`config.mk`:
```
export PLATFORM = ihp-sg13g2
export DESIGN_NAME = uart_rx_deserializer
export DESIGN_NICKNAME = d
export VERILOG_FILES = /design/src/rtl/uart_rx_deserializer.sv
export SDC_FILE = /design/constraint.sdc
export NUM_CORES = 1
export LEC_CHECK = 0
export BUFFER_PORTS_ARGS = -buffer_cell sg13g2_buf_2
export CAP_MARGIN = 20
export CORE_MARGIN = 24
export CORE_UTILIZATION = 45
export DETAILED_ROUTE_END_ITERATION = 7
export PLACE_DENSITY = 0.7
export REMOVE_ABC_BUFFERS = 1
export SYNTH_ARGS = -nofsm -noshare
export SYNTH_HDL_FRONTEND = slang
export SYNTH_SLANG_ARGS = --single-unit
```
`constraint.sdc`:
```
create_clock -name clk -period 1.25 [get_ports clk]
set_input_delay 0.125 -clock clk [delete_from_list [all_inputs] [get_ports clk]]
set_output_delay 0.125 -clock clk [all_outputs]
set_load 0.1 [all_outputs]
```
`src/rtl/uart_rx_deserializer.sv`:
```
// UART receive front end: 2-FF input synchronizer, oversampled start/data/stop capture.
// Define UART_RX_PARITY_EN to add the parity bit, odd_sel input and parity_error output.
module uart_rx_deserializer #(
  parameter int DATA_BITS  = 8,
  parameter int OVERSAMPLE = 16
) (
  input  logic                 clk,
  input  logic                 rst_n,
  input  logic                 baud_tick,
  input  logic                 rx_en,
  input  logic                 rx_in,
  output logic [DATA_BITS-1:0] rx_data,
  output logic                 rx_done,
  output logic                 stop_bit,
  output logic                 rx_busy
`ifdef UART_RX_PARITY_EN
  ,
  input  logic                 odd_sel,
  output logic                 parity_error
`endif
);

  localparam int TW  = $clog2(OVERSAMPLE);
  localparam int BCW = $clog2(DATA_BITS);
  localparam logic [TW-1:0]  TICK_MID = TW'(OVERSAMPLE / 2 - 1);
  localparam logic [TW-1:0]  TICK_END = TW'(OVERSAMPLE - 1);
  localparam logic [BCW-1:0] LAST_BIT = BCW'(DATA_BITS - 1);

  typedef enum logic [2:0] {
    IDLE   = 3'd0,
    START  = 3'd1,
    DATA   = 3'd2,
    PARITY = 3'd3,
    STOP   = 3'd4
  } state_t;

  state_t                 state;
  logic [TW-1:0]          tick_cnt;
  logic [BCW-1:0]         bit_cnt;
  logic [DATA_BITS-1:0]   shift_reg;
  logic                   rx_meta;
  logic                   rx_s;
`ifdef UART_RX_PARITY_EN
  logic                   parity_bad;

  function automatic logic calc_parity_bad(input logic sample,
                                           input logic [DATA_BITS-1:0] word,
                                           input logic odd);
    return sample ^ (^word) ^ odd;
  endfunction
`endif

  // Synchronizer stages idle high so a reset never looks like a start bit.
  always_ff @(posedge clk or negedge rst_n) begin
    if (!rst_n) begin
      rx_meta <= 1'b1;
      rx_s    <= 1'b1;
    end else begin
      rx_meta <= rx_in;
      rx_s    <= rx_meta;
    end
  end

  always_ff @(posedge clk or negedge rst_n) begin
    if (!rst_n) begin
      state        <= IDLE;
      tick_cnt     <= '0;
      bit_cnt      <= '0;
      shift_reg    <= '0;
      rx_data      <= '0;
      rx_done      <= 1'b0;
      stop_bit     <= 1'b1;
      rx_busy      <= 1'b0;
`ifdef UART_RX_PARITY_EN
      parity_bad   <= 1'b0;
      parity_error <= 1'b0;
`endif
    end else begin
      rx_done <= 1'b0;
      if (!rx_en) begin
        // Abort leaves the last frame's results untouched.
        state    <= IDLE;
        tick_cnt <= '0;
        bit_cnt  <= '0;
        rx_busy  <= 1'b0;
      end else if (baud_tick) begin
        case (state)
          IDLE: begin
            if (!rx_s) begin
              state    <= START;
              tick_cnt <= '0;
              rx_busy  <= 1'b1;
            end
          end
          START: begin
            if (tick_cnt == TICK_MID) begin
              tick_cnt <= '0;
              if (rx_s) begin
                state   <= IDLE;
                rx_busy <= 1'b0;
              end else begin
                state   <= DATA;
                bit_cnt <= '0;
              end
            end else begin
              tick_cnt <= tick_cnt + TW'(1);
            end
          end
          DATA: begin
            if (tick_cnt == TICK_END) begin
              tick_cnt  <= '0;
              shift_reg <= {rx_s, shift_reg[DATA_BITS-1:1]};
              if (bit_cnt == LAST_BIT) begin
                bit_cnt <= '0;
`ifdef UART_RX_PARITY_EN
                state   <= PARITY;
`else
                state   <= STOP;
`endif
              end else begin
                bit_cnt <= bit_cnt + BCW'(1);
              end
            end else begin
              tick_cnt <= tick_cnt + TW'(1);
            end
          end
`ifdef UART_RX_PARITY_EN
          PARITY: begin
            if (tick_cnt == TICK_END) begin
              tick_cnt   <= '0;
              parity_bad <= calc_parity_bad(rx_s, shift_reg, odd_sel);
              state      <= STOP;
            end else begin
              tick_cnt <= tick_cnt + TW'(1);
            end
          end
`endif
          STOP: begin
            // A low stop bit still completes the frame; error logic downstream judges it.
            if (tick_cnt == TICK_END) begin
              tick_cnt     <= '0;
              stop_bit     <= rx_s;
              rx_data      <= shift_reg;
              rx_done      <= 1'b1;
`ifdef UART_RX_PARITY_EN
              parity_error <= parity_bad;
`endif
              state        <= IDLE;
              rx_busy      <= 1'b0;
            end else begin
              tick_cnt <= tick_cnt + TW'(1);
            end
          end
          default: begin
            state    <= IDLE;
            tick_cnt <= '0;
            rx_busy  <= 1'b0;
          end
        endcase
      end
    end
  end

  a_done_single: assert property (@(posedge clk) disable iff (!rst_n) rx_done |=> !rx_done);
  a_busy_match:  assert property (@(posedge clk) disable iff (!rst_n) rx_busy == (state != IDLE));

endmodule

```
==> results of run 1 <==
## power breakdown
part,internal [mW],total (mW),switching [mW]
sequential,1.42,1.46,0.0493
combinational,0.171,0.385,0.214
clock,0.265,0.491,0.226
total,1.85,2.34,0.489
## Yosys cell counts, drive strengths merged
cell type	n	share of area (%)
mux2	20	13
and2	3	0.99
nor2b	2	0.66
o21ai	9	3.0
inv	7	1.6
and3	2	0.93
nand4	3	1.2
a22oi	1	0.40
or4	2	1.1
dfrbpq	31	55
a21o	7	3.2
nor2	8	2.3
nand2	10	2.8
nand3	7	2.3
nor4	4	1.6
nand3b	1	0.46
a21oi	5	1.7
nor3	2	0.66
a221oi	1	0.53
nand2b	7	2.5
buf	5	3.5
## final cells by class
| class | instances | area share (%) |
|---|---|---|
| clock buffers | 9 | 4.203 |
| clock inverters | 1 | 0.1751 |
| inverters | 7 | 1.401 |
| multi-input cells | 94 | 35.20 |
| flip-flops and latches | 31 | 48.86 |
| repair buffers | 34 | 10.16 |
## logic make-up after synthesis
group           Yosys count  synth area share, %
compound gates           23                8.801
buf+inv                  12                5.096
mux                      20                13.30
simple gates             51                17.41
flops                    31                55.39
## worst min-delay path by stage
stage	start	endpoint	slack, ns
global placement	rx_meta	rx_s	0.19
CTS	rx_in	rx_meta	0.005
finish	rst_n	tick_cnt[0]	0.13
detailed placement	rx_meta	rx_s	0.18
global route	rst_n	tick_cnt[0]	0.12
floorplan	rx_in	rx_meta	0.18
## repair_timing
action,CTS,global route
endpoints found under the setup margin,5,16
cloned,0,0
setup buffers,0,2
endpoints found under the hold margin,0,1
pin swaps,0,2
resized for setup,1,1
hold buffers,0,1
## through the flow
step	hold slack, ns	utilization (%)	power (mW)	setup slack, ns	instance area [um2]
2_1_floorplan	0.1758	-	1.732	-0.2329	2645
3_3_place_gp	0.1851	52.18	1.823	0.09879	2914
3_5_place_dp	0.1842	52.18	1.839	0.0004675	2914
4_1_cts	0.004709	54.81	2.338	0.01699	3061
5_1_grt	0.1226	55.65	2.448	-0.02704	3108
6_report	0.1296	55.65	2.341	0.05806	3108
## layer usage
| layer | GRT usage, % | wire (um) | vias up |
|---|---|---|---|
| Metal1 | - | - | 596 |
| Metal2 | 10.37 | 2308 | 500 |
| Metal3 | 6.560 | 1931 | 28 |
| Metal4 | 0 | 157 | 0 |
| Metal5 | 0 | 0 | - |
## critical path, stage by stage (launching register included)
cell and delay [ns]:
sg13g2_dfrbpq_1 0.25, sg13g2_and3_2 0.20, sg13g2_nand2_2 0.08, sg13g2_a221oi_1 0.16
sg13g2_nand3_1 0.14, sg13g2_buf_4 0.12, sg13g2_mux2_1 0.13
==> results.txt, run 1 <==
- Commonest cells after routing, fill and taps aside: sg13g2_dfrbpq_1, sg13g2_mux2_1, sg13g2_buf_2
* Overall fraction of global-route tracks in use: 4.125%
* Number of maximum-capacitance violations: 0
- Worst Path Class, Setup: reg -> reg
- Die width: 126.1 um
* Global placement routability congestion: 0.4977
- Detailed Route Iter0 Violations: 81
- Startpoint of the worst-slack reg-to-reg timing path: tick_cnt[0]
- The worst pin sits at a relative slew slack of 87.78%.
- Total of fill cells in the finished design: 305
* Number of nets at the end of the flow: 182
* Number of tap instances: 0
- Post-route non-filler standard cell count: 176
- In this run the core area contains 19 standard-cell rows.
* Total gr overflow: 0
* Area of the multi-input gates: 0.001094 mm2
* Post-detailed-route DRC marker count: 0
* Ratio of cells with drive above 1 in the final layout: 20.45%
* Ports: 16
* Placed Instances: 163
* Achievable frequency: 0.8390 GHz
* Startpoint Class: flop
- For the finished layout, the period the worst path requires is 1.192 ns.
* Worst Reg-to-Reg Cells: 6
- Worst reg2reg endpoint: state[1]
- The clock reaches the later pin of the worst-skew pair after 0.22 ns.
* Total number of vias: 1124
- TritonCTS built the clock tree.
- Entering global routing, the biggest net connects 9 pins.
* Flip-flop and latch count after synthesis: 31
- In this run the static leakage power is 172.2 nW.
- The number of antenna violations at the first check in global routing came to 0.
* Area of the core: 0.005585 mm2
- Clock tree synthesis selected as its root buffer the cell sg13g2_buf_4.
* Average instance area after synthesis: 20.01 um2
- Largest voltage drop on the vdd net: 0.004602 V
- Across the routed clock network, the largest skew measured is 0.007551 ns.
- Number of nets still failing antenna checks after routing: 0
- Data arrives at the worst endpoint at 1.29 ns.
* Worst min-delay path category: in -> async
- Area taken by flip-flops and latches: 0.001519 mm2
- The most critical setup path has its startpoint at tick_cnt[0].
- In this run the worst setup path terminates at state[1].
- Count of distinct cell types in the synthesized netlist: 28
* Number of endpoints with negative hold slack in the final report: 0
* Part of the cycle the worst path needs: 95.36%
- Effective utilization at floorplan: 49.09%
* Clock slew at reported path FFs: 0.04 ns
- No sink is reached through more buffers than the 2 on the longest clock path.
- Register-to-register path setup slack: 0.06 ns
- Worst Tran Pin Value: 0.3063 ns
- Number of buffers added by the clock tree synthesis step: 9
- Synthesis handed over a netlist of 137 instances.
- Detail Placement HPWL: 3232 um
* CP required: 1.35 ns
- Via count of the first global-routing pass: 1143
- Most common cell after layout, fill and taps aside: sg13g2_dfrbpq_1
- The first global-routing pass estimated 7048 um of wire.
- Maximum level of the CTS H-tree: 3
* Total of endpoints with negative setup slack in the final report: 0
- Of all nets on the critical path, the largest fanout is 6.
* Outcome: completed
- Kind of capture point of the worst setup path: flop
- Summing every instance area after synthesis gives 0.002742 mm2.
- Die Height: 126.1 um
- Dividing the detail-routed via count by the number of cells gives 6.386.
* Diodes inserted: 0
- Total die area: 0.01589 mm2
- The number of max-fanout violations in the final report is 0.
- For the final routed database, the setup TNS stands at 0 ns.
* Clock tree sinks: 31
- For this run, the detailed router's first-pass iteration total came to 4.
- The count of buffers added on input and output ports is 15.
- Relative to the synthesized area, the layout overhead comes to 13.37%.
* Ys Warns: 1
- Pins over their slew limit: 0
- Summing the sequential cell areas from Yosys gives 55.39% of the chip area.
- Power spread over the standard cell area amounts to 753.1 mW/mm2.
- Dividing the detail-routed wire length by the instance count gives 24.98 um.
- After detailed routing, the total wire length is 4397 um.
(Power assumes the default switching activity.)
==> run 2: changes to the inputs <==
- CTS_BUF_LIST: not set -> sg13g2_buf_8
==> run 2 against run 1 <==
Utilization is 1.2 points higher. Global-route usage hardly changed. Routed wire length increased by 0.48%. Critical path type unchanged. Sequential cell count is the same. Sequential power barely moved. Die area did not move. Critical path depth unchanged. Maximum frequency down 0.28%. Sequential share of layout area is 1.0 points lower. Hold slack got worse by 0.066 ns. Clock power rose by 65%. Worst setup slack worse by 0.0033 ns.
==> results.txt, run 2 (synthesized netlist as in run 1, its figures left out) <==
- Counting instances, the worst hold path has a depth of 2.
- The width of the chip is 126.1 um (unchanged).
* Maximum level of the CTS H-tree: 3 (unchanged)
- Effective utilization at floorplan: 49.09% (unchanged)
- Number of vias per cell after detailed routing: 6.451 (+1.0%)
- Critical Path Fanout Max: 7 (+1)
* Number of antenna violations at the first check in global routing: 0 (unchanged)
* Worst hold slack across all endpoints: 0.06383 ns (-0.06577 ns)
- Launching element of the worst setup path: state[1]
- Number of max-fanout violations in the final report: 0 (unchanged)
- The placement row count was 19 (unchanged).
- The number of failing setup endpoints in the final timing report came to 0 (unchanged).
- Pins over their slew limit: 0 (unchanged)
* Diodes inserted: 0 (unchanged)
- The detailed-routed wire length on Metal3 was 1962 um (+1.6%).
- Power per standard cell area: 837.8 mW/mm2 (+11%)
- The final critical-path share of the clock period was 95.62% (+0.26 points).
- Area of the core: 0.005585 mm2 (unchanged)
- Clock tree sinks: 31 (unchanged)
- Number of input and output port buffers inserted: 15 (unchanged)
* Ratio of cells with drive above 1 in the final layout: 20.57% (+0.12 points)
- The non-filler instance count after layout is 175 (-0.57%).
* Worst max-slew margin expressed relative to the limit: 87.49% (-0.29 points)
- The critical path is of the reg -> reg type.
* Routed len/inst: 25.25 um (+1.1%)
- Achievable frequency: 0.8366 GHz (-0.28%)
* CTS Buffer Depth: 2 (unchanged)
* Number of nets at the end of the flow: 181 (-0.55%)
- The total routed wire length on the Metal2 layer was 2370 um (+2.7%).
- The violation count after the first detailed-route iteration was 52 (-36%).
- Register-to-register path setup slack: 0.05 ns (about the same)
- The final worst-path setup slack is 0.05475 ns (-0.003307 ns).
- The largest net degree at the start of global routing is 9 (unchanged).
- CTS Root Cell: sg13g2_buf_8
- Hold Path Sink: rx_meta
- Worst Tran Pin Value: 0.3137 ns (+0.007342 ns)
- Clock tree from TritonCTS: done
* Startpoint Class: flop
* Clock slew at reported path FFs: 0.02 ns (-0.02 ns)
* Ports: 16 (unchanged)
- The first-pass GRT wire length was 7063 um (+0.21%).
- Overall fraction of global-route tracks in use: 4.157% (+0.032 points)
* Arrival time reported for the critical path endpoint: 1.24 ns (-0.05 ns)
* Total die area: 0.01589 mm2 (unchanged)
- The insertion delay to the later sink of the worst-skew pair came to 0.17 ns (-0.05 ns).
- The wire length after detailed routing is 4418 um (+0.48%).
- The flow ran to the end, and the final reports show no timing, DRC or antenna violations.
- The library cell used most frequently in the layout, excluding fill and tap cells, is sg13g2_dfrbpq_1.
* Commonest cells after routing, fill and taps aside: sg13g2_dfrbpq_1, sg13g2_mux2_1, sg13g2_buf_2
- Final non-filler cell area: 0.003173 mm2 (+2.1%)
- The total clock buffers created by CTS is 9 (unchanged).
- The worst hold path begins at rx_in.
* Total number of vias: 1129 (+0.44%)
* Via count of the first global-routing pass: 1136 (-0.61%)
* Placed Instances: 163 (unchanged)
* Largest voltage drop on the vdd net: 0.003696 V (-20%)
- The die extent in y came to 126.1 um (unchanged).
* Number of search-and-repair iterations in the first detailed-routing pass: 4 (unchanged)
* Worst reg2reg endpoint: state[1]
- Worst Skew: 0.004894 ns (-0.002657 ns)
* Detail Placement HPWL: 3232 um (unchanged)
- Synth-to-layout area growth: 15.75%
- The startpoint identified for the worst register-to-register timing path is state[1].
- The global route total overflow is 0 (unchanged).
- The static leakage is 171.0 nW (-0.67%).
* CP required: 1.30 ns (-0.05 ns)
* Final period demand of the worst path: 1.195 ns (+0.003307 ns)
- The worst setup path is captured at a flop.
* Number of endpoints with negative hold slack in the final report: 0 (unchanged)
- Metal4 Wirelength: 84 um (-46%)
* Post-detailed-route DRC marker count: 0 (unchanged)
- The remaining antenna violation count after routing came to 0 (unchanged).
- The worst hold path belongs to the class in -> reg.
- Share of the core filled with cells in the final layout: 56.82% (+1.2 points)
- The total cell area at the placement stage came to 0.002914 mm2 (unchanged).
* Worst slack after detailed placement: 0.0004675 ns (unchanged)
- Number of maximum-capacitance violations: 0 (unchanged)
* Worst Reg-to-Reg Cells: 6 (unchanged)
- Global placement routability congestion: 0.4977 (unchanged)
* Number of tap instances: 0 (unchanged)
[run 2: cell count changes in the layout (fill, tap and decap cells not counted)]
cell                  delta
sg13g2_buf_4             -9
sg13g2_buf_8             +9
sg13g2_dlygate4sd3_1     -1
[run 2: repair_timing]
action / in CTS / in global routing
setup endpoints to repair: 5 / 15
hold endpoints to repair: 0 / 0
setup buffers: 0 / 2
pin swaps: 0 / 2
resized for setup: 1 / 1
hold buffers: 0 / 0
[run 2: area by class of cell]
cell class,count,area (um2)
timing repair buffer,33,299.4
fill,296,2411
multi-input combinational,94,1094
clock buffer,9,212.3
inverter,7,43.55
sequential,31,1519
clock inverter,1,5.443
[run 2: worst max-delay path by stage]
stage,endpoint,slack (ns),depth (start not counted)
3_5_place_dp,rx_data[4],0.0005,4
5_1_grt,state[1],-0.02,6
3_3_place_gp,state[2],0.1,5
4_1_cts,state[1],0.02,5
6_report,state[1],0.05,6
2_1_floorplan,rx_data[0],-0.23,3
[run 2: power breakdown]
group	switching (mW)	internal, mW
Clock	0.279	0.529
Sequential	0.0494	1.42
Combinational	0.213	0.169
[run 2: worst max-delay path, cell delays in order, from the launching register on]
cell             delay (ns)
sg13g2_dfrbpq_1        0.23
sg13g2_buf_1           0.12
sg13g2_or4_1           0.22
sg13g2_a21o_1          0.17
sg13g2_nand3_1         0.07
sg13g2_buf_4           0.11
sg13g2_mux2_1          0.15
[run 2: metrics by stage]
| stage | total power [mW] | TNS, ns |
|---|---|---|
| finish | 2.659 | 0 |
| global route | 2.764 | -0.07142 |
| floorplan | 1.732 | -4.144 |
| global placement | 1.823 | 0 |
| detailed placement | 1.839 | 0 |
| CTS | 2.654 | 0 |
[run 2: routing by layer]
metal	vias up	GRT usage, %	share of wire (%)
Metal3	19	6.312	44
Metal5	-	0	0
Metal1	595	-	-
Metal2	515	10.84	54
Metal4	0	0	1.9
==> run 3: changes to the inputs <==
- CORE_ASPECT_RATIO: not set -> 1.4
==> run 3 against run 2 <==
Worst setup slack gained 0.011 ns. Clock-buffer cell count is the same. Cell count grew 4.0%. Critical endpoint unchanged.
==> results.txt, run 3 (synthesized netlist as in run 1, its figures left out) <==
- The number of cells traversed by the worst hold path is 2 (unchanged).
- The path with the worst hold slack has its endpoint at rx_meta.
- Leakage power total: 176.3 nW (+3.1%)
- The count of input and output buffers came to 15 (unchanged).
* Total wire length: 4365 um (-1.2%)
* Switching part of the total: 20.05% (-0.30 points)
- The startpoint identified for the worst register-to-register timing path is tick_cnt[2].
- The hold violation count in the final report was 0 (unchanged).
* Clock slew at reported path FFs: 0.02 ns (about the same)
- Routed len/inst: 23.98 um (-5.0%)
- First-pass GRT wire length: 7012 um (-0.72%)
- Number of nets still failing antenna checks after routing: 0 (unchanged)
- The diode insertion count for antenna repair is 0 (unchanged).
- Pins over their slew limit: 0 (unchanged)
- Most common cell after layout, fill and taps aside: sg13g2_dfrbpq_1
* Int Pwr: 2.135 mW (+0.83%)
* Overall fraction of global-route tracks in use: 4.095% (-0.062 points)
- Number of vias per cell after detailed routing: 6.231 (-3.4%)
- Detailed Route Iter0 Violations: 68 (+31%)
- The insertion delay to the later sink of the worst-skew pair is 0.17 ns (about the same).
* CP required: 1.30 ns (about the same)
* Worst Reg-to-Reg Cells: 6 (unchanged)
- Number of maximum-capacitance violations: 0 (unchanged)
- The number of antenna violations at the first check in global routing was 0 (unchanged).
* Power per standard cell area: 832.1 mW/mm2 (-0.68%)
* Maximum level of the CTS H-tree: 3 (unchanged)
- Total die area: 0.01600 mm2 (+0.67%)
* Via count of the first global-routing pass: 1116 (-1.8%)
- Area of the core: 0.005717 mm2 (+2.4%)
- STA classifies the critical path endpoint as a flop.
- The reg2reg setup slack is 0.07 ns (about the same).
- The DRC violation count after routing is 0 (unchanged).
* Global placement routability congestion: 0.4490 (-9.8%)
* Unrepaired setup endpoints after global routing: no
- The root buffer cell chosen for the clock tree is sg13g2_buf_8.
* Largest voltage drop on the vdd net: 0.007010 V (+90%)
- The routed length on Metal4 came to 91 um (+8.3%).
* Share of the core filled with cells in the final layout: 56.14% (-0.68 points)
- Ratio of cells with drive above 1 in the final layout: 22.53% (+2.0 points)
- Clock tree from TritonCTS: done
* Clock network fraction of total power: 29.8% (-0.6 points)
- The largest net degree at the start of global routing came to 9 (unchanged).
* CTS Buffer Depth: 2 (unchanged)
* Final period demand of the worst path: 1.185 ns (-0.01050 ns)
- Ports: 16 (unchanged)
- Achievable frequency: 0.8441 GHz (+0.89%)
- Power dissipated by switching net loads: 0.5355 mW (-1.0%)
- Row count: 23 (+4)
- Detailed-routing wirelength on Metal2: 2483 um (+4.8%)
* Effective utilization at floorplan: 47.95% (-1.1 points)
* Final non-filler cell area: 0.003210 mm2 (+1.1%)
* Number of max-fanout violations in the final report: 0 (unchanged)
* Worst max-slew margin expressed relative to the limit: 91.23% (+3.7 points)
- The arrival time of data at the critical path endpoint came to 1.23 ns (about the same).
- The transition time at the pin with the least slew margin was 0.2200 ns (-0.09369 ns).
* Total gr overflow: 0 (unchanged)
* Die width: 114.0 um (-9.6%)
- The worst hold path begins at rx_in.
* Worst Skew: 0.003316 ns (-0.001578 ns)
- The run finished with clean final reports.
- The critical path in this run is classified as reg -> reg.
- Relative contribution of sequential cells to total power: 54.9% (-0.3 points)
- Critical Path Fanout Max: 5 (-2)
- The power share of the combinational group was 15.3% (+0.9 points).
* Clock tree sinks: 31 (unchanged)
* Die Height: 140.4 um (+11%)
- The placed wire-length estimate is 3360 um (+4.0%).
* Number of buffers added by the clock tree synthesis step: 9 (unchanged)
* Worst reg2reg endpoint: state[1]
- The detailed-routed wire length on Metal3 came to 1791 um (-8.7%).
- The number of tap cells added at floorplan is 0 (unchanged).
* Worst min-delay path category: in -> reg
- Hold-fix buffer count after cts: 0 (unchanged)
- Relative to the synthesized area, the layout overhead comes to 17.07%.
- Placement Cell Area: 0.002927 mm2 (+0.44%)
- Total number of vias: 1134 (+0.44%)
- Total of endpoints with negative setup slack in the final report: 0 (unchanged)
- Startpoint Class: flop
* Part of the cycle the worst path needs: 94.78% (-0.84 points)
- Number of nets at the end of the flow: 188 (+3.9%)
* Commonest cells after routing, fill and taps aside: sg13g2_dfrbpq_1, sg13g2_buf_2, sg13g2_mux2_1
* Number of search-and-repair iterations in the first detailed-routing pass: 4 (unchanged)
## run 3: changes by cell type in the layout (fill, tap and decap cells not counted), sizes merged
cell | previous run | this run
buf | 42 | 49
## run 3: critical path: stages, from the launching register on
cell	delay [ns]
sg13g2_dfrbpq_1	0.22
sg13g2_and3_2	0.20
sg13g2_nand2_2	0.07
sg13g2_a221oi_1	0.17
sg13g2_nand3_1	0.16
sg13g2_buf_4	0.12
sg13g2_mux2_1	0.13
## run 3: area by class of cell
class | count | area (um2)
fill | 304 | 2508
sequential | 31 | 1522
multi-input combinational | 94 | 1083
timing repair buffer | 40 | 342.9
clock buffer | 9 | 212.3
inverter | 7 | 43.55
clock inverter | 1 | 5.443
## run 3: timing repair
action	in CTS	in global routing
setup buffers	0	6
gates resized for setup	0	2
setup endpoints to repair	0	15
## run 3: metal layers
metal	global-route usage (%)	vias up	part of all wire (%)
Metal1	-	606	-
Metal2	11.01	507	57
Metal3	5.900	21	41
Metal4	0	0	2.1
Metal5	0	-	0
## run 3: per-stage QoR
| stage | power [mW] | TNS [ns] | hold slack (ns) | setup WS, ns | cells |
|---|---|---|---|---|---|
| floorplan | 1.732 | -4.144 | 0.1758 | -0.2329 | 132 |
| global placement | 1.837 | 0 | 0.1856 | 0.06420 | 166 |
| detailed placement | 1.848 | 0 | 0.1869 | 0.04691 | 166 |
| CTS | 2.652 | 0 | 0.05566 | 0.02985 | 176 |
| global route | 2.768 | 0 | 0.05583 | 0.0005503 | 182 |
| finish | 2.671 | 0 | 0.06347 | 0.06525 | 182 |
## run 3: worst max path at each step
stage / cells past startpoint / end / start
floorplan: 3 / rx_data[0] / tick_cnt[0]
global placement: 5 / state[0] / tick_cnt[2]
detailed placement: 5 / state[1] / tick_cnt[2]
CTS: 5 / state[0] / tick_cnt[2]
global route: 6 / state[2] / tick_cnt[2]
finish: 6 / state[1] / tick_cnt[2]
## run 3: power by group through the flow
| stage | registers, mW | logic, mW | clock network, mW |
|---|---|---|---|
| 2_1_floorplan | 1.52 | 0.208 | 0 |
| 3_3_place_gp | 1.47 | 0.370 | 0 |
| 3_5_place_dp | 1.47 | 0.375 | 0 |
| 4_1_cts | 1.46 | 0.378 | 0.813 |
| 5_1_grt | 1.47 | 0.441 | 0.855 |
| 6_report | 1.47 | 0.408 | 0.797 |
